File: src/rtl/patterns_pkg.sv
// Shared definitions for the pattern/address generator: widths, mode codes,
// direction codes and FSM state encoding.
package patterns_pkg;

  localparam int PAT_W     = 12;
  localparam int PAT_RPT_W = 8;

  // Walk order selected by the mode input
  localparam logic [1:0] MODE_UP   = 2'd0;
  localparam logic [1:0] MODE_DOWN = 2'd1;
  localparam logic [1:0] MODE_PP   = 2'd2;
  localparam logic [1:0] MODE_RSV  = 2'd3;

  // Current walking direction (only meaningful for ping-pong)
  localparam logic DIR_UP   = 1'b1;
  localparam logic DIR_DOWN = 1'b0;

  typedef enum logic [1:0] {
    ST_IDLE = 2'd0,
    ST_RUN  = 2'd1,
    ST_DONE = 2'd2
  } state_e;

endpackage

File: src/rtl/Binary2Gray.sv
// Binary to reflected-Gray converter, purely combinational.
module Binary2Gray #(
  parameter int W = 12
) (
  input  logic [W-1:0] i_bin,
  output logic [W-1:0] o_gray
);

  assign o_gray = i_bin ^ (i_bin >> 1);

endmodule

File: src/rtl/pattern_next_calc.sv
// Combinational successor of the current pattern value. All arithmetic is done
// one bit wider than the data so overflow/underflow is seen instead of wrapping.
module pattern_next_calc
  import patterns_pkg::*;
#(
  parameter int W = PAT_W
) (
  input  logic [W-1:0] i_bin,
  input  logic         i_dir,
  input  logic [1:0]   i_mode,
  input  logic [W-1:0] i_lo,
  input  logic [W-1:0] i_hi,
  input  logic [W-1:0] i_step,
  output logic [W-1:0] o_next,
  output logic         o_pass_end,
  output logic         o_dir_next
);

  logic [W:0]   w_sum;
  logic [W:0]   w_diff;
  logic [W:0]   w_lo_plus;
  logic         w_over;
  logic         w_below;
  logic [W-1:0] w_lo_plus_clamped;

  assign w_sum     = {1'b0, i_bin} + {1'b0, i_step};
  assign w_diff    = {1'b0, i_bin} - {1'b0, i_step};
  assign w_lo_plus = {1'b0, i_lo} + {1'b0, i_step};
  // Going up past hi
  assign w_over    = (w_sum > {1'b0, i_hi});
  // Going down past lo: borrow out of the wide subtract, or landing under lo
  assign w_below   = w_diff[W] || (w_diff[W-1:0] < i_lo);
  // First value of a new ping-pong pass, never beyond hi
  assign w_lo_plus_clamped = (w_lo_plus > {1'b0, i_hi}) ? i_hi : w_lo_plus[W-1:0];

  // Next value, pass-end flag and next direction per walk mode
  always_comb begin
    o_next     = i_bin;
    o_pass_end = 1'b0;
    o_dir_next = i_dir;
    case (i_mode)
      MODE_UP: begin
        o_dir_next = DIR_UP;
        if (w_over) begin
          o_next     = i_lo;
          o_pass_end = 1'b1;
        end else begin
          o_next = w_sum[W-1:0];
        end
      end
      MODE_DOWN: begin
        o_dir_next = DIR_DOWN;
        if (w_below) begin
          o_next     = i_hi;
          o_pass_end = 1'b1;
        end else begin
          o_next = w_diff[W-1:0];
        end
      end
      MODE_PP: begin
        if (i_dir == DIR_UP) begin
          if (!w_over) begin
            o_next     = w_sum[W-1:0];
            o_dir_next = DIR_UP;
          end else if (w_below) begin
            // Window too small to turn around: pass ends, restart at lo
            o_next     = i_lo;
            o_pass_end = 1'b1;
            o_dir_next = DIR_UP;
          end else begin
            o_next     = w_diff[W-1:0];
            o_dir_next = DIR_DOWN;
          end
        end else begin
          if (w_below) begin
            o_next     = w_lo_plus_clamped;
            o_pass_end = 1'b1;
            o_dir_next = DIR_UP;
          end else begin
            o_next     = w_diff[W-1:0];
            o_dir_next = DIR_DOWN;
          end
        end
      end
      default: begin
        o_next     = i_bin;
        o_pass_end = 1'b0;
        o_dir_next = i_dir;
      end
    endcase
  end

endmodule

File: src/rtl/pattern_addr_gen.sv
// Programmable window walker: emits lo..hi by step in up/down/ping-pong order
// for passes+1 passes under a valid/ready handshake, with a Gray-coded copy.
module pattern_addr_gen
  import patterns_pkg::*;
#(
  parameter int W     = PAT_W,
  parameter int RPT_W = PAT_RPT_W
) (
  input  logic             i_clk,
  input  logic             i_rst,
  input  logic             i_start,
  input  logic             i_stop,
  input  logic [1:0]       i_mode,
  input  logic [W-1:0]     i_lo,
  input  logic [W-1:0]     i_hi,
  input  logic [W-1:0]     i_step,
  input  logic [RPT_W-1:0] i_passes,
  input  logic             i_out_ready,
  output logic             o_out_valid,
  output logic [W-1:0]     o_out_bin,
  output logic [W-1:0]     o_out_gray,
  output logic             o_busy,
  output logic             o_done,
  output logic             o_err
);

  localparam logic [RPT_W-1:0] CNT_ONE = {{(RPT_W-1){1'b0}}, 1'b1};

  state_e           r_state, w_state_nxt;
  logic [1:0]       r_mode, w_mode_nxt;
  logic [W-1:0]     r_lo, w_lo_nxt;
  logic [W-1:0]     r_hi, w_hi_nxt;
  logic [W-1:0]     r_step, w_step_nxt;
  logic [RPT_W-1:0] r_cnt, w_cnt_nxt;
  logic             r_dir, w_dir_nxt;
  logic [W-1:0]     r_bin, w_bin_nxt;
  logic             r_valid, w_valid_nxt;
  logic             r_done, w_done_nxt;
  logic             r_err, w_err_nxt;

  logic [W-1:0]     w_calc_next;
  logic             w_calc_pass_end;
  logic             w_calc_dir;
  logic             w_beat;
  logic             w_cfg_legal;

  assign w_beat      = r_valid && i_out_ready;
  assign w_cfg_legal = (i_mode != MODE_RSV) && (i_lo <= i_hi) && (i_step != {W{1'b0}});

  pattern_next_calc #(.W(W)) u_next (
    .i_bin      (r_bin),
    .i_dir      (r_dir),
    .i_mode     (r_mode),
    .i_lo       (r_lo),
    .i_hi       (r_hi),
    .i_step     (r_step),
    .o_next     (w_calc_next),
    .o_pass_end (w_calc_pass_end),
    .o_dir_next (w_calc_dir)
  );

  Binary2Gray #(.W(W)) u_gray (
    .i_bin  (r_bin),
    .o_gray (o_out_gray)
  );

  // State, configuration and output registers with synchronous reset
  always_ff @(posedge i_clk) begin
    if (i_rst) begin
      r_state <= ST_IDLE;
      r_mode  <= MODE_UP;
      r_lo    <= {W{1'b0}};
      r_hi    <= {W{1'b0}};
      r_step  <= {W{1'b0}};
      r_cnt   <= {RPT_W{1'b0}};
      r_dir   <= DIR_UP;
      r_bin   <= {W{1'b0}};
      r_valid <= 1'b0;
      r_done  <= 1'b0;
      r_err   <= 1'b0;
    end else begin
      r_state <= w_state_nxt;
      r_mode  <= w_mode_nxt;
      r_lo    <= w_lo_nxt;
      r_hi    <= w_hi_nxt;
      r_step  <= w_step_nxt;
      r_cnt   <= w_cnt_nxt;
      r_dir   <= w_dir_nxt;
      r_bin   <= w_bin_nxt;
      r_valid <= w_valid_nxt;
      r_done  <= w_done_nxt;
      r_err   <= w_err_nxt;
    end
  end

  // Next-state and next-register logic for the IDLE/RUN/DONE sequencer
  always_comb begin
    w_state_nxt = r_state;
    w_mode_nxt  = r_mode;
    w_lo_nxt    = r_lo;
    w_hi_nxt    = r_hi;
    w_step_nxt  = r_step;
    w_cnt_nxt   = r_cnt;
    w_dir_nxt   = r_dir;
    w_bin_nxt   = r_bin;
    w_valid_nxt = r_valid;
    w_done_nxt  = 1'b0;
    w_err_nxt   = 1'b0;
    case (r_state)
      ST_IDLE: begin
        w_valid_nxt = 1'b0;
        if (i_start) begin
          if (w_cfg_legal) begin
            w_state_nxt = ST_RUN;
            w_mode_nxt  = i_mode;
            w_lo_nxt    = i_lo;
            w_hi_nxt    = i_hi;
            w_step_nxt  = i_step;
            w_cnt_nxt   = i_passes;
            w_valid_nxt = 1'b1;
            if (i_mode == MODE_DOWN) begin
              w_bin_nxt = i_hi;
              w_dir_nxt = DIR_DOWN;
            end else begin
              w_bin_nxt = i_lo;
              w_dir_nxt = DIR_UP;
            end
          end else begin
            w_err_nxt = 1'b1;
          end
        end else begin
          w_state_nxt = ST_IDLE;
        end
      end
      ST_RUN: begin
        if (w_beat) begin
          if (w_calc_pass_end && (r_cnt == {RPT_W{1'b0}})) begin
            w_state_nxt = ST_DONE;
            w_valid_nxt = 1'b0;
            w_done_nxt  = 1'b1;
          end else begin
            w_bin_nxt = w_calc_next;
            w_dir_nxt = w_calc_dir;
            if (w_calc_pass_end) begin
              w_cnt_nxt = r_cnt - CNT_ONE;
            end else begin
              w_cnt_nxt = r_cnt;
            end
          end
        end else begin
          w_bin_nxt = r_bin;
        end
        // Abort overrides everything, including a final-beat DONE
        if (i_stop) begin
          w_state_nxt = ST_IDLE;
          w_valid_nxt = 1'b0;
          w_done_nxt  = 1'b0;
        end else begin
          w_err_nxt = 1'b0;
        end
      end
      ST_DONE: begin
        w_state_nxt = ST_IDLE;
        w_valid_nxt = 1'b0;
      end
      default: begin
        w_state_nxt = ST_IDLE;
        w_valid_nxt = 1'b0;
      end
    endcase
  end

  assign o_out_valid = r_valid;
  assign o_out_bin   = r_bin;
  assign o_busy      = (r_state == ST_RUN);
  assign o_done      = r_done;
  assign o_err       = r_err;

endmodule

File: config.mk
export PLATFORM = ihp-sg13g2
export DESIGN_NAME = pattern_addr_gen
export DESIGN_NICKNAME = d
export VERILOG_FILES = /design/src/rtl/patterns_pkg.sv /design/src/rtl/Binary2Gray.sv /design/src/rtl/pattern_next_calc.sv /design/src/rtl/pattern_addr_gen.sv
export SDC_FILE = /design/constraint.sdc
export NUM_CORES = 1
export LEC_CHECK = 0
export BUFFER_PORTS_ARGS = -buffer_cell sg13g2_buf_2
export CAP_MARGIN = 20
export CORE_MARGIN = 17
export CORE_UTILIZATION = 40
export DETAILED_ROUTE_END_ITERATION = 6
export PLACE_DENSITY = 0.62
export REMOVE_ABC_BUFFERS = 1
export SLEW_MARGIN = 20
export SYNTH_ARGS = -nofsm -noshare
export SYNTH_HDL_FRONTEND = slang
export SYNTH_SLANG_ARGS = --single-unit
File: constraint.sdc
create_clock -name i_clk -period 4.7 [get_ports i_clk]
set_clock_uncertainty 0.1 [all_clocks]
set_input_delay 0.94 -clock i_clk [delete_from_list [all_inputs] [get_ports i_clk]]
set_output_delay 0.94 -clock i_clk [all_outputs]
set_load 0.02 [all_outputs]
# Yosys cells after proc, flatten, opt, wreduce, memory -nomap -nowiden
# Index checks and enable logic that the tools add are counted.
# op_classes
add_sub_neg	4
n_lt_le_gt_ge	4
n_eq_ne	14
mux	48
n_bitwise	5
n_reduce_logical	17
# op_table
operator	count
$mux 12	12
$mux 8	5
$pmux 12 s3	1
$add 12x12->13	2
$gt 13x12->1	2
$pmux 12 s2	1
$mux 1	18
$pmux 8 s2	1
$sub 12x12->13	1
$le 12x12->1	1
$lt 12x12->1	1
$reduce_and 6->1	2
$reduce_bool 12->1	1
$xor 12x11->12	1
$mux 2	5
$logic_not 8->1	1
$ne 2x2->1 const B	4
$sub 8x1->8 const B	1
$eq 2x1->1 const B	3
$ne 3x2->1 const B	2
$pmux 1 s3	2
$reduce_and 3->1	2
$logic_and 1x1->1	4
$logic_not 2->1	2
12 further kinds	17
# totals
register_bits	64
in_bits	51

# Longest topological paths before layout
# Gate-level depths: netlist (run 1).
# logic_depth
word_depth	12
mapped_depth	23
mapped_depth_nobuf	16

# Modules after synthesis
# Synthesis (run 1) repeated with hierarchy kept, for this count alone.
# unflattened
cells_unflattened	1174
area_unflattened_um2	14686.9
# modules_own_cells
mod	n_inst	cells_each	area_per_inst_um2	seq_area_each_um2
pattern_next_calc	1	707	7275.1	0.0
pattern_addr_gen	1	455	7244.9	3135.3
Binary2Gray	1	12	166.9	0.0

# Least setup slack after synthesis (run 1)
# OpenSTA, ideal clock, no wires.
# synth_timing
path_kind	register -> register
from	register r_bin[0], in the netlist o_out_bin[0]
to	register r_cnt[7]
setup_ns	0.126
arrival_time_ns	2.509
required_ns	4.474
path_slack_ns	1.965
stages_incl_launch_ff	22
path_cell_list	dfrbpq_1 buf_4 nor2b_2 a21o_2 a221oi_1 buf_2 or2_1 a21o_1 a221oi_1 buf_4 a221oi_1 or4_1 nor4_2 o21ai_1 or2_1 a221oi_1 nor2_2 a21o_1 buf_4 buf_16 o21ai_1 a21oi_1
# synth_between
elab_chain_len	10
elab_cells_between_ends	14
# synth_rtl
element	line	text
from (decl)	pattern_addr_gen.sv:36	logic [W-1:0] r_bin, w_bin_nxt;
from (signal assigned)	pattern_addr_gen.sv:77	r_bin <= {W{1'b0}};
from (signal assigned)	pattern_addr_gen.sv:89	r_bin <= w_bin_nxt;
$sub 12x12->13	pattern_next_calc.sv:27	assign w_diff = {1'b0, i_bin} - {1'b0, i_step};
$lt 12x12->1	pattern_next_calc.sv:32	assign w_below = w_diff[W] || (w_diff[W-1:0] < i_lo);
$logic_or 1x1->1	pattern_next_calc.sv:32	
$mux 1	pattern_next_calc.sv:53, pattern_next_calc.sv:65, pattern_next_calc.sv:75	
$mux 1	pattern_next_calc.sv:62	if (!w_over) begin
$mux 1	pattern_next_calc.sv:61	if (i_dir == DIR_UP) begin
$pmux 1 s3 *	pattern_next_calc.sv:41	case (i_mode)
$logic_and 1x1->1	pattern_addr_gen.sv:137	if (w_calc_pass_end && (r_cnt == {RPT_W{1'b0}})) begin
$ne 2x2->1 (no line)	--	
$reduce_and 6->1 (no line) *	--	
to (signal assigned)	pattern_addr_gen.sv:75	r_cnt <= {RPT_W{1'b0}};
to (signal assigned)	pattern_addr_gen.sv:87	r_cnt <= w_cnt_nxt;
to (decl)	pattern_addr_gen.sv:34	logic [RPT_W-1:0] r_cnt, w_cnt_nxt;
# Every way passes the cells marked *; elsewhere a longest branch is shown, timed or not.
# A chain may end at the register's enable or synchronous reset.

# Worst setup path in the final report (run 1)
# layout_timing
from	register r_step[2]
to	register r_bin[9], in the netlist o_out_bin[9]
# layout_between
elab_chain_len	10
elab_cells_between_ends	26
# layout_rtl
element	line	text
from (decl)	pattern_addr_gen.sv:33	logic [W-1:0] r_step, w_step_nxt;
from (signal assigned)	pattern_addr_gen.sv:74	r_step <= {W{1'b0}};
from (signal assigned)	pattern_addr_gen.sv:86	r_step <= w_step_nxt;
$sub 12x12->13	pattern_next_calc.sv:27	
$lt 12x12->1	pattern_next_calc.sv:32	
$logic_or 1x1->1	pattern_next_calc.sv:32	
$mux 12 / $mux 1 (equally long branches)	pattern_next_calc.sv:65, pattern_next_calc.sv:53, pattern_next_calc.sv:75	
$mux 12 / $mux 1 (equally long branches)	pattern_next_calc.sv:62	
$mux 12 / $mux 1 (equally long branches)	pattern_next_calc.sv:61	
$pmux 12 s3 / $pmux 1 s3 (equally long branches)	pattern_next_calc.sv:41	
$mux 12 / $logic_and 1x1->1 (equally long branches)	pattern_addr_gen.sv:137	
$mux 12 / $ne 2x2->1 (equally long branches)	--	
$pmux 12 s2 / $reduce_and 6->1 (equally long branches)	--	
# Several ways; a longest one is shown, not always the timed one. The select of a mux whose other input is x is not followed.

==> flow_summary_export.csv, run 1 <==
group,metric,value,unit
run_status,status,"finished with violations",
run_status,violations,"fanout limit",
synth,syn_avg_cell_area,11.9,um^2
critical_path,rr_worst_depth,18,
clock_network,postCtsSetupRepairBufs,0,
detailed_routing,num_vias,8725,
detailed_routing,wl_metal3,17500,um
cells_and_area,fillers,2179,
min_path,worstHoldStart,"r_cnt[3]$_SDFFE_PP0P_",
synth,synth_area_leader_cell,"dfrbpq_1",
global_route,grt_pass1_wl,57000,um
cells_and_area,layout_common_cells,"164 x nand2_1, 126 x o21ai_1, 108 x nor2_1, 99 x a21oi_1, 79 x buf_2",
clock_network,cts_tree,"done",
cells_and_area,drive_gt1_share,8.52,%
detailed_routing,drt-pass1-iter-count,4,
cells_and_area,area_delta_synth_final,10.1,%
critical_path,cp_max_fo,6,
placed_design,place_ws,0.959,ns
die,die_w,220,um
critical_path,setup.worst_path.class,"flop to flop",
cells_and_area,layout.cells.non_filler,1291,
synth,ys_ff_latch,64,
global_route,grt_overflow_total,0,
die,core_area,33600,um^2
critical_path,worst_ep_required_time,4.78,ns
power_and_ir_drop,power_density,154,nW/um^2
flow_run,maxCapViolations,0,
timing,hold_slack,0.205,ns
global_route,grt_antenna_before_repair,0,
clock_network,root_buffer,"buf_8",
cells_and_area,antenna_cells,0,
detailed_routing,drtAntennaViolNets,0,
synth,ys.warnings.count,1,
placed_design,dp_cells,1274,
detailed_routing,wl_metal2,18100,um
cells_and_area,final_util,45.1,%
power_and_ir_drop,p_leak,1200,nW
clock_network,ctsLongestPathBuffers,2,
detailed_routing,drtIter0Drc,669,
detailed_routing,drt-total-wl,37900,um
cells_and_area,final_area,15200,um^2
timing,layout_min_cycle_time,3.84,ns
critical_path,r2r-start,"r_step[2]$_SDFFE_PP0P_",
global_route,grt_start_max_net_pins,17,
timing,drv_fanout,1,
critical_path,startpoint_type,"flop",
critical_path,crit_arrival,3.92,ns
min_path,hp-class,"flop to flop",
timing,worst_slack,0.861,ns
timing,fin_crit_sh,81.7,%
power_and_ir_drop,ir_drop,0.0277,V
synth,synthCells,1163,
cells_and_area,final_nets,1344,
placed_design,globalplace.congestion,0.530,
global_route,grt_pass1_vias,8372,
min_path,hold_depth,2,
die,die-area,48300,um^2
synth,yosysTopAreaCellShare,22.7,%
clock_network,cts.repair.resized,0,
clock_network,cts_inserted_buffers,17,
timing,finalSetupViolCount,0,
critical_path,r2r_slack,0.86,ns
clock_network,path_clk_slew,0.03,ns
critical_path,r2r_end,"o_out_bin[9]$_SDFFE_PP0P_",
clock_network,h-tree-depth,4,
placed_design,io_buffer_count,78,
power_and_ir_drop,fin_total_pwr,2.33,mW
global_route,grtUsageTotal,10.4,%
timing,fmax,260,MHz
cells_and_area,multi_input_area,9300,um^2
cells_and_area,final_common_cell,"nand2_1",
synth,syn_area,13800,um^2
detailed_routing,top_layer,"Metal4",
detailed_routing,drc_errors,0,
synth,ys_seq_area_share,22.7,%
timing,rsz0062_at_grt,"no",
die,nWellTaps,0,
placed_design,hpwl,30900,um
synth,synth_top_cells_by_area,"dfrbpq_1 23%, nand2_1 8.6%, o21ai_1 8.3%, a21oi_1 6.5%, nor2_1 5.7%",
timing,worst_pin_slew,0.542,ns
timing,finalHoldViolations,0,
detailed_routing,vias_per_cell,6.76,
timing,slew_headroom,78.4,%
critical_path,endpoint_kind,"flop",
detailed_routing,wl_metal4,2280,um
timing,fin_setup_tns,0,ns
clock_network,cts.sinks,64,
cells_and_area,ff_latch_area,3140,um^2
timing,maxSlewViolCount,0,
synth,synth_ff_type,"dfrbpq_1",
synth,synth_cell_type_count,39,
die,io_pins,79,
die,start_util,41.0,%
clock_network,hold_buffers,0,
placed_design,postPlaceCellArea,14400,um^2
die,fp-row-count,48,
min_path,whs_endpoint,"r_cnt[3]$_SDFFE_PP0P_",
die,chipHeight,220,um
clock_network,clk_latency,0.31,ns
detailed_routing,wl_per_cell,29.4,um
-- metal layers --
| layer | up-vias | global-route usage [%] |
|---|---|---|
| Metal2 | 4097 | 24.9 |
| Metal4 | 0 | 0.345 |
| Metal1 | 4261 | - |
| Metal3 | 367 | 17.1 |
| Metal5 | - | 0 |
-- power by group --
group | total (mW) | switching, mW | internal (mW)
logic | 0.796 | 0.504 | 0.292
clock network | 0.717 | 0.207 | 0.509
registers | 0.819 | 0.0355 | 0.784
total | 2.33 | 0.746 | 1.58
-- flip-flops by register name, summed over array words and instances (netlist names), 2 cells and up --
register / count
r_lo: 12
r_cnt: 8
r_step: 12
o_out_bin: 12
r_mode: 2
r_state: 2
r_hi: 12
-- cell families (layout without fill, tap and decap cells) --
kind of cell | Yosys count | count (layout) | synth area share (%)
flip-flops | 64 | 64 | 22.7
multiplexers | 26 | 26 | 3.42
XOR/XNOR | 68 | 68 | 7.16
other | 1 | 64 | 0.0526
AND/OR/NAND/NOR | 518 | 518 | 32.0
AO/OA/AOI/OAI | 330 | 330 | 24.9
buffers and inverters | 156 | 221 | 9.80
-- worst max path at each step --
stage	from	to	slack [ns]	depth (start not counted)
3_5_place_dp	i_hi[4]	o_out_bin[9]$_SDFFE_PP0P_	0.96	19
6_report	r_step[2]$_SDFFE_PP0P_	o_out_bin[9]$_SDFFE_PP0P_	0.86	18
4_1_cts	r_step[2]$_SDFFE_PP0P_	o_out_bin[9]$_SDFFE_PP0P_	0.95	18
5_1_grt	r_step[2]$_SDFFE_PP0P_	o_out_bin[9]$_SDFFE_PP0P_	0.58	18
2_1_floorplan	i_hi[4]	o_out_bin[9]$_SDFFE_PP0P_	1.46	16
3_3_place_gp	i_hi[4]	o_out_bin[9]$_SDFFE_PP0P_	0.99	19
-- Yosys cell counts (19+ instances only) --
| cell type | count |
|---|---|
| a21oi_1 | 99 |
| nand2_1 | 164 |
| o21ai_1 | 126 |
| a221oi_1 | 49 |
| and2_1 | 27 |
| xnor2_1 | 39 |
| dfrbpq_1 | 64 |
| buf_2 | 20 |
| nor3_1 | 26 |
| nor2b_1 | 19 |
| nand3_1 | 48 |
| a22oi_1 | 22 |
| inv_1 | 50 |
| nand2b_1 | 39 |
| mux2_1 | 26 |
| nor2_1 | 108 |
| or2_1 | 21 |
| a21o_1 | 31 |
| buf_1 | 65 |
| xor2_1 | 29 |
-- cell type report --
cell class,instances,area share (%)
multi-input combinational,942,61.2
sequential,64,20.7
timing repair buffer,154,8.31
clock buffer,17,4.94
tie,64,3.06
inverter,50,1.79
-- critical path: stages, from the launching register on --
cell	delay, ns
dfrbpq_1	0.24
buf_1	0.17
buf_1	0.17
nand2b_2	0.08
o21ai_1	0.17
a221oi_1	0.27
or2_1	0.18
a221oi_1	0.46
o21ai_1	0.22
a21oi_2	0.18
mux2_1	0.22
o21ai_1	0.10
or2_1	0.14
a221oi_1	0.12
o21ai_1	0.16
nand3_1	0.32
buf_1	0.20
a221oi_1	0.12
nand2b_1	0.10
(Power assumes the default switching activity.)
==> inputs of run 2 (changes only) <==
PLACE_DENSITY = 0.64   (was 0.62)
clock period = 3.45 ns   (was 4.7 ns; I/O delays follow)
==> run 2 against run 1 <==
Flip-flop and latch count did not move. Die area stayed put. Non-clock buffer count increased by 63. Largest cell class unchanged. The run still ends with fanout limit unresolved.
==> flow_summary_export.csv, run 2 (synthesis results as in run 1) <==
group,metric,value,unit
run_status,status,"finished with violations",
run_status,violations,"fanout limit",
critical_path,setup.worst_path.class,"flop to flop",
placed_design,hpwl,31300,um
min_path,worstHoldStart,"r_cnt[7]$_SDFFE_PP0P_",
timing,finalSetupViolCount,0,
detailed_routing,num_vias,8966,
global_route,grt_antenna_before_repair,0,
die,fp-row-count,48,
timing,drv_fanout,1,
critical_path,startpoint_type,"flop",
clock_network,h-tree-depth,4,
timing,maxSlewViolCount,0,
global_route,grt_pass1_wl,58900,um
die,chipHeight,220,um
timing,worst_pin_slew,0.451,ns
cells_and_area,layout.cells.non_filler,1354,
power_and_ir_drop,swShare,32.1,%
clock_network,cts_tree,"done",
detailed_routing,drt-total-wl,38200,um
critical_path,path_cells,"buf_1, o21ai_1, nor3_1, or2_1, nor4_2, nor3_2, buf_2, a21oi_1, or3_1, a21oi_1, nand3_1, a221oi_1, buf_2, or2_1, a221oi_1, buf_1, o21ai_1, nand3_1, buf_4, buf_2, o21ai_1",
power_and_ir_drop,switchingPower,1.05,mW
critical_path,crit_arrival,3.35,ns
min_path,hold_depth,2,
critical_path,crit_path_max_incr_delay,0.24,ns
timing,layout_min_cycle_time,3.27,ns
detailed_routing,drc_errors,0,
timing,fmax,306,MHz
cells_and_area,area_delta_synth_final,13.9,%
die,start_util,41.0,%
power_and_ir_drop,power_frac_comb,35.7,%
clock_network,cts_inserted_buffers,17,
power_and_ir_drop,power_density,208,nW/um^2
timing,slew_headroom,82.0,%
flow_run,maxCapViolations,0,
global_route,grt_pass1_vias,8685,
detailed_routing,drt-pass1-iter-count,5,
die,die_w,220,um
clock_network,path_clk_slew,0.03,ns
clock_network,root_buffer,"buf_8",
detailed_routing,vias_per_cell,6.62,
detailed_routing,wl_per_cell,28.2,um
clock_network,ctsLongestPathBuffers,2,
critical_path,crit_slowest_cell,"dfrbpq_1",
critical_path,r2r_slack,0.18,ns
die,core_area,33600,um^2
power_and_ir_drop,clockPowerShare,30.3,%
detailed_routing,drtAntennaViolNets,0,
cells_and_area,drive_gt1_share,9.90,%
clock_network,cts.sinks,64,
cells_and_area,layout_common_cells,"164 x nand2_1, 126 x o21ai_1, 114 x buf_1, 108 x nor2_1",
clock_network,hold_buffers,0,
critical_path,cp_max_fo,8,
placed_design,io_buffer_count,78,
placed_design,dp_cells,1315,
power_and_ir_drop,seqPwrFrac,34.1,%
timing,rsz0062_at_grt,"yes",
cells_and_area,final_util,46.7,%
min_path,whs_endpoint,"r_cnt[7]$_SDFFE_PP0P_",
critical_path,endpoint_kind,"flop",
cells_and_area,final_common_cell,"nand2_1",
min_path,hp-class,"flop to flop",
power_and_ir_drop,ir_drop,0.00896,V
global_route,grtUsageTotal,10.6,%
critical_path,r2r-start,"o_out_bin[2]$_SDFFE_PP0P_",
global_route,grt_overflow_total,0,
critical_path,worst_ep_required_time,3.52,ns
cells_and_area,antenna_cells,0,
detailed_routing,drtIter0Drc,697,
die,io_pins,79,
timing,finalHoldViolations,0,
cells_and_area,final_nets,1407,
die,die-area,48300,um^2
critical_path,r2r_end,"o_out_bin[4]$_SDFFE_PP0P_",
timing,fin_crit_sh,94.9,%
critical_path,rr_worst_depth,21,
global_route,grt_start_max_net_pins,17,
power_and_ir_drop,internal_power,2.21,mW
power_and_ir_drop,p_leak,1170,nW
clock_network,clk_latency,0.31,ns
die,nWellTaps,0,
placed_design,globalplace.congestion,0.530,
## run 2: changes by cell type in the layout (fill, tap and decap cells not counted), sizes merged
cell and change:
buf +63
## run 2: layout make-up
type | instances | area [um^2]
fillers | 2162 | 17900
multi-input cells | 942 | 9300
flip-flops and latches | 64 | 3140
repair buffers | 217 | 1790
clock buffers | 17 | 749
tie cells | 64 | 464
inverters | 50 | 272
## run 2: timing repair
item                                    in CTS  in global routing
resized for setup                            0                  2
setup buffers                                0                 22
endpoints found under the hold margin        0                  0
endpoints found under the setup margin       0                 25
## run 2: power groups by stage
stage,Clock (mW),Combinational [mW],Sequential [mW]
finish,0.988,1.16,1.11
floorplan,0,0.702,1.14
detailed placement,0,1.11,1.12
CTS,1.00,1.11,1.11
global route,1.04,1.27,1.12
global placement,0,1.10,1.12
## run 2: worst max-delay path by stage
stage	startpoint	endpoint	slack [ns]	depth (start not counted)
after floorplan	o_out_bin[2]$_SDFFE_PP0P_	o_out_bin[9]$_SDFFE_PP0P_	0.38	16
after global placement	o_out_bin[1]$_SDFFE_PP0P_	o_out_bin[3]$_SDFFE_PP0P_	0.19	19
after detailed placement	o_out_bin[2]$_SDFFE_PP0P_	o_out_bin[3]$_SDFFE_PP0P_	0.13	19
after CTS	o_out_bin[2]$_SDFFE_PP0P_	o_out_bin[3]$_SDFFE_PP0P_	0.12	19
after global routing	o_out_bin[2]$_SDFFE_PP0P_	r_cnt[6]$_SDFFE_PP0P_	-0.03	19
final	o_out_bin[2]$_SDFFE_PP0P_	o_out_bin[4]$_SDFFE_PP0P_	0.18	21
## run 2: metal layers
metal   GRT usage (%)  wire [um]  vias up
Metal5              0        143        -
Metal4          0.545       2440       17
Metal3           17.5      17400      392
Metal2           25.2      18200     4174
Metal1              -          -     4383
## run 2: per-stage QoR
step           setup slack [ns]  TNS (ns)  cell area (um^2)  hold WS [ns]  power [mW]
6_report                  0.178         0             15700         0.205        3.26
5_1_grt                 -0.0330    -0.125             15700         0.233        3.43
4_1_cts                   0.122         0             15500         0.209        3.23
3_5_place_dp              0.131         0             14800         0.200        2.23
3_3_place_gp              0.187         0             14800         0.197        2.22
2_1_floorplan             0.383         0             13200         0.172        1.84
## run 2: critical path, delay by kind of cell (launching register included)
family | cells | cell delay [ns]
flops | 1 | 0.24
simple gates | 8 | 1.07
buf+inv | 6 | 0.86
compound gates | 7 | 0.84
==> inputs of run 3 (changes only) <==
CAP_MARGIN = default   (was 20)
GPL_TIMING_DRIVEN = 0   (was default)
==> run 3 against run 2 <==
Die area did not move. Power rose by 2.3%. Via count rose by 2.1%. The flow still finishes with violations (fanout limit). Register-to-register slack worse by 0.05 ns. Largest cell class unchanged. Final cell count up 3.1%. Cell area increased by 3.4%.
==> flow_summary_export.csv, run 3 (synthesis results as in run 1) <==
group,metric,value,unit
run_status,status,"finished with violations",
run_status,violations,"fanout limit",
clock_network,ctsLongestPathBuffers,2,
cells_and_area,ff_latch_area,3140,um^2
critical_path,crit_arrival,3.40,ns
critical_path,r2r_end,"r_cnt[0]$_SDFFE_PP0P_",
flow_run,maxCapViolations,0,
timing,layout_min_cycle_time,3.32,ns
critical_path,path_buf_inv,9,
cells_and_area,final_area,16200,um^2
die,die_w,220,um
detailed_routing,drt-total-wl,40300,um
detailed_routing,drtAntennaViolNets,0,
clock_network,cts_tree,"done",
detailed_routing,vias_per_cell,6.56,
critical_path,crit_path_max_incr_delay,0.22,ns
timing,fmax,301,MHz
critical_path,setup.worst_path.class,"flop to flop",
timing,finalSetupViolCount,0,
placed_design,place_ws,-1.04,ns
cells_and_area,final_common_cell,"nand2_1",
critical_path,r2r_slack,0.13,ns
power_and_ir_drop,power_density,206,nW/um^2
timing,rsz0062_at_grt,"yes",
placed_design,postPlaceCellArea,14600,um^2
critical_path,endpoint_kind,"flop",
power_and_ir_drop,p_leak,1140,nW
cells_and_area,layout_common_cells,"162 x nand2_1, 135 x buf_1, 126 x o21ai_1, 105 x nor2_1, 102 x buf_2",
placed_design,globalplace.congestion,0.514,
detailed_routing,drtIter0Drc,878,
cells_and_area,layout.cells.non_filler,1396,
min_path,whs_endpoint,"r_cnt[4]$_SDFFE_PP0P_",
cells_and_area,drive_gt1_share,12.5,%
critical_path,path_cells,"buf_4, and2_1, a221oi_1, buf_2, o21ai_1, a221oi_1, nor3_2, buf_8, a221oi_1, buf_2, buf_1, nor4_1, a221oi_1, o21ai_1, buf_1, buf_2, nor3_1, a221oi_1, nor2_2, a21o_1, buf_4, buf_4, or3_1, a21oi_1",
placed_design,dp_cells,1295,
min_path,hold_depth,2,
die,io_pins,79,
timing,maxSlewViolCount,0,
die,die-area,48300,um^2
critical_path,r2r-start,"r_step[0]$_SDFFE_PP0P_",
global_route,grtUsageTotal,10.9,%
power_and_ir_drop,ir_drop,0.00680,V
cells_and_area,antenna_cells,0,
detailed_routing,drt-pass1-iter-count,5,
global_route,grt_pass1_vias,8654,
die,core_area,33600,um^2
cells_and_area,multi_input_area,9350,um^2
cells_and_area,area_delta_synth_final,17.8,%
min_path,worstHoldStart,"r_cnt[4]$_SDFFE_PP0P_",
critical_path,cp_common_cell,"a221oi_1",
critical_path,worst_ep_required_time,3.53,ns
critical_path,startpoint_type,"flop",
clock_network,cts.sinks,64,
global_route,grt_overflow_total,0,
timing,finalHoldViolations,0,
cells_and_area,final_util,48.3,%
clock_network,cts_inserted_buffers,17,
global_route,grt_pass1_wl,59600,um
detailed_routing,num_vias,9154,
die,fp-row-count,48,
clock_network,clk_latency,0.31,ns
detailed_routing,drc_errors,0,
min_path,hp-class,"flop to flop",
die,chipHeight,220,um
global_route,grt_start_max_net_pins,17,
die,start_util,41.0,%
detailed_routing,wl_per_cell,28.9,um
placed_design,hpwl,31800,um
cells_and_area,fillers,2180,
timing,drv_fanout,1,
critical_path,crit_slowest_cell,"dfrbpq_2",
critical_path,worst_path_dominant_cell_family,"compound AO/OA/AOI/OAI gates",
critical_path,cp_max_fo,8,
cells_and_area,final_nets,1449,
power_and_ir_drop,fin_total_pwr,3.34,mW
critical_path,rr_worst_depth,24,
timing,worst_pin_slew,0.574,ns
timing,worst_slack,0.129,ns
clock_network,path_clk_slew,0.03,ns
clock_network,hold_buffers,0,
global_route,grt_antenna_before_repair,0,
clock_network,h-tree-depth,4,
timing,slew_headroom,77.1,%
placed_design,io_buffer_count,78,
clock_network,root_buffer,"buf_8",
die,nWellTaps,0,
timing,fin_crit_sh,96.3,%
## run 3: worst reg2reg max path: cells and delay by family (launching register included)
kind	cells	stage delay [ns]
simple gates	6	0.74
flops	1	0.22
compound gates	9	1.14
buf+inv	9	1.00
## run 3: report_power, final
| group | switching (mW) | internal, mW | total, mW |
|---|---|---|---|
| sequential | 0.0387 | 1.07 | 1.11 |
| clock | 0.286 | 0.694 | 0.981 |
| combinational | 0.744 | 0.505 | 1.25 |
| total | 1.07 | 2.27 | 3.34 |
## run 3: worst max path at each step
stage	startpoint	slack [ns]	depth (start not counted)	endpoint
final	r_step[0]$_SDFFE_PP0P_	0.13	24	r_cnt[0]$_SDFFE_PP0P_
after global routing	o_out_bin[1]$_SDFFE_PP0P_	-0.04	22	o_out_bin[3]$_SDFFE_PP0P_
after detailed placement	i_hi[4]	-1.04	18	o_out_bin[5]$_SDFFE_PP0P_
after floorplan	o_out_bin[2]$_SDFFE_PP0P_	0.38	16	o_out_bin[9]$_SDFFE_PP0P_
after global placement	i_hi[4]	-1.31	14	o_out_bin[9]$_SDFFE_PP0P_
after CTS	r_step[6]$_SDFFE_PP0P_	0.003	22	r_cnt[0]$_SDFFE_PP0P_
## run 3: metrics by stage
| step | setup TNS (ns) | hold slack [ns] |
|---|---|---|
| after floorplan | 0 | 0.172 |
| after global routing | -0.235 | 0.228 |
| after CTS | 0 | 0.208 |
| after detailed placement | -34.53 | 0.200 |
| final | 0 | 0.203 |
| after global placement | -61.95 | 0.189 |
## run 3: layout make-up
cell class	count	area share, %
Clock buffer	17	4.61
Inverter	50	1.68
Multi-Input combinational cell	942	57.6
Sequential cell	64	19.4
Tie cell	64	2.86
Timing Repair Buffer	259	13.9
## run 3: layer usage
layer   track usage, %  wire length, um
Metal5               0                2
Metal4           0.345             3140
Metal3            17.6            18000
Metal2            26.5            19100
## run 3: timing repair
action | in CTS | in global routing
cloned | 0 | 0
endpoints found under the setup margin | 57 | 51
gates resized for setup | 31 | 40
setup buffers | 37 | 55
hold endpoints to repair | 0 | 0
pin swaps | 26 | 42
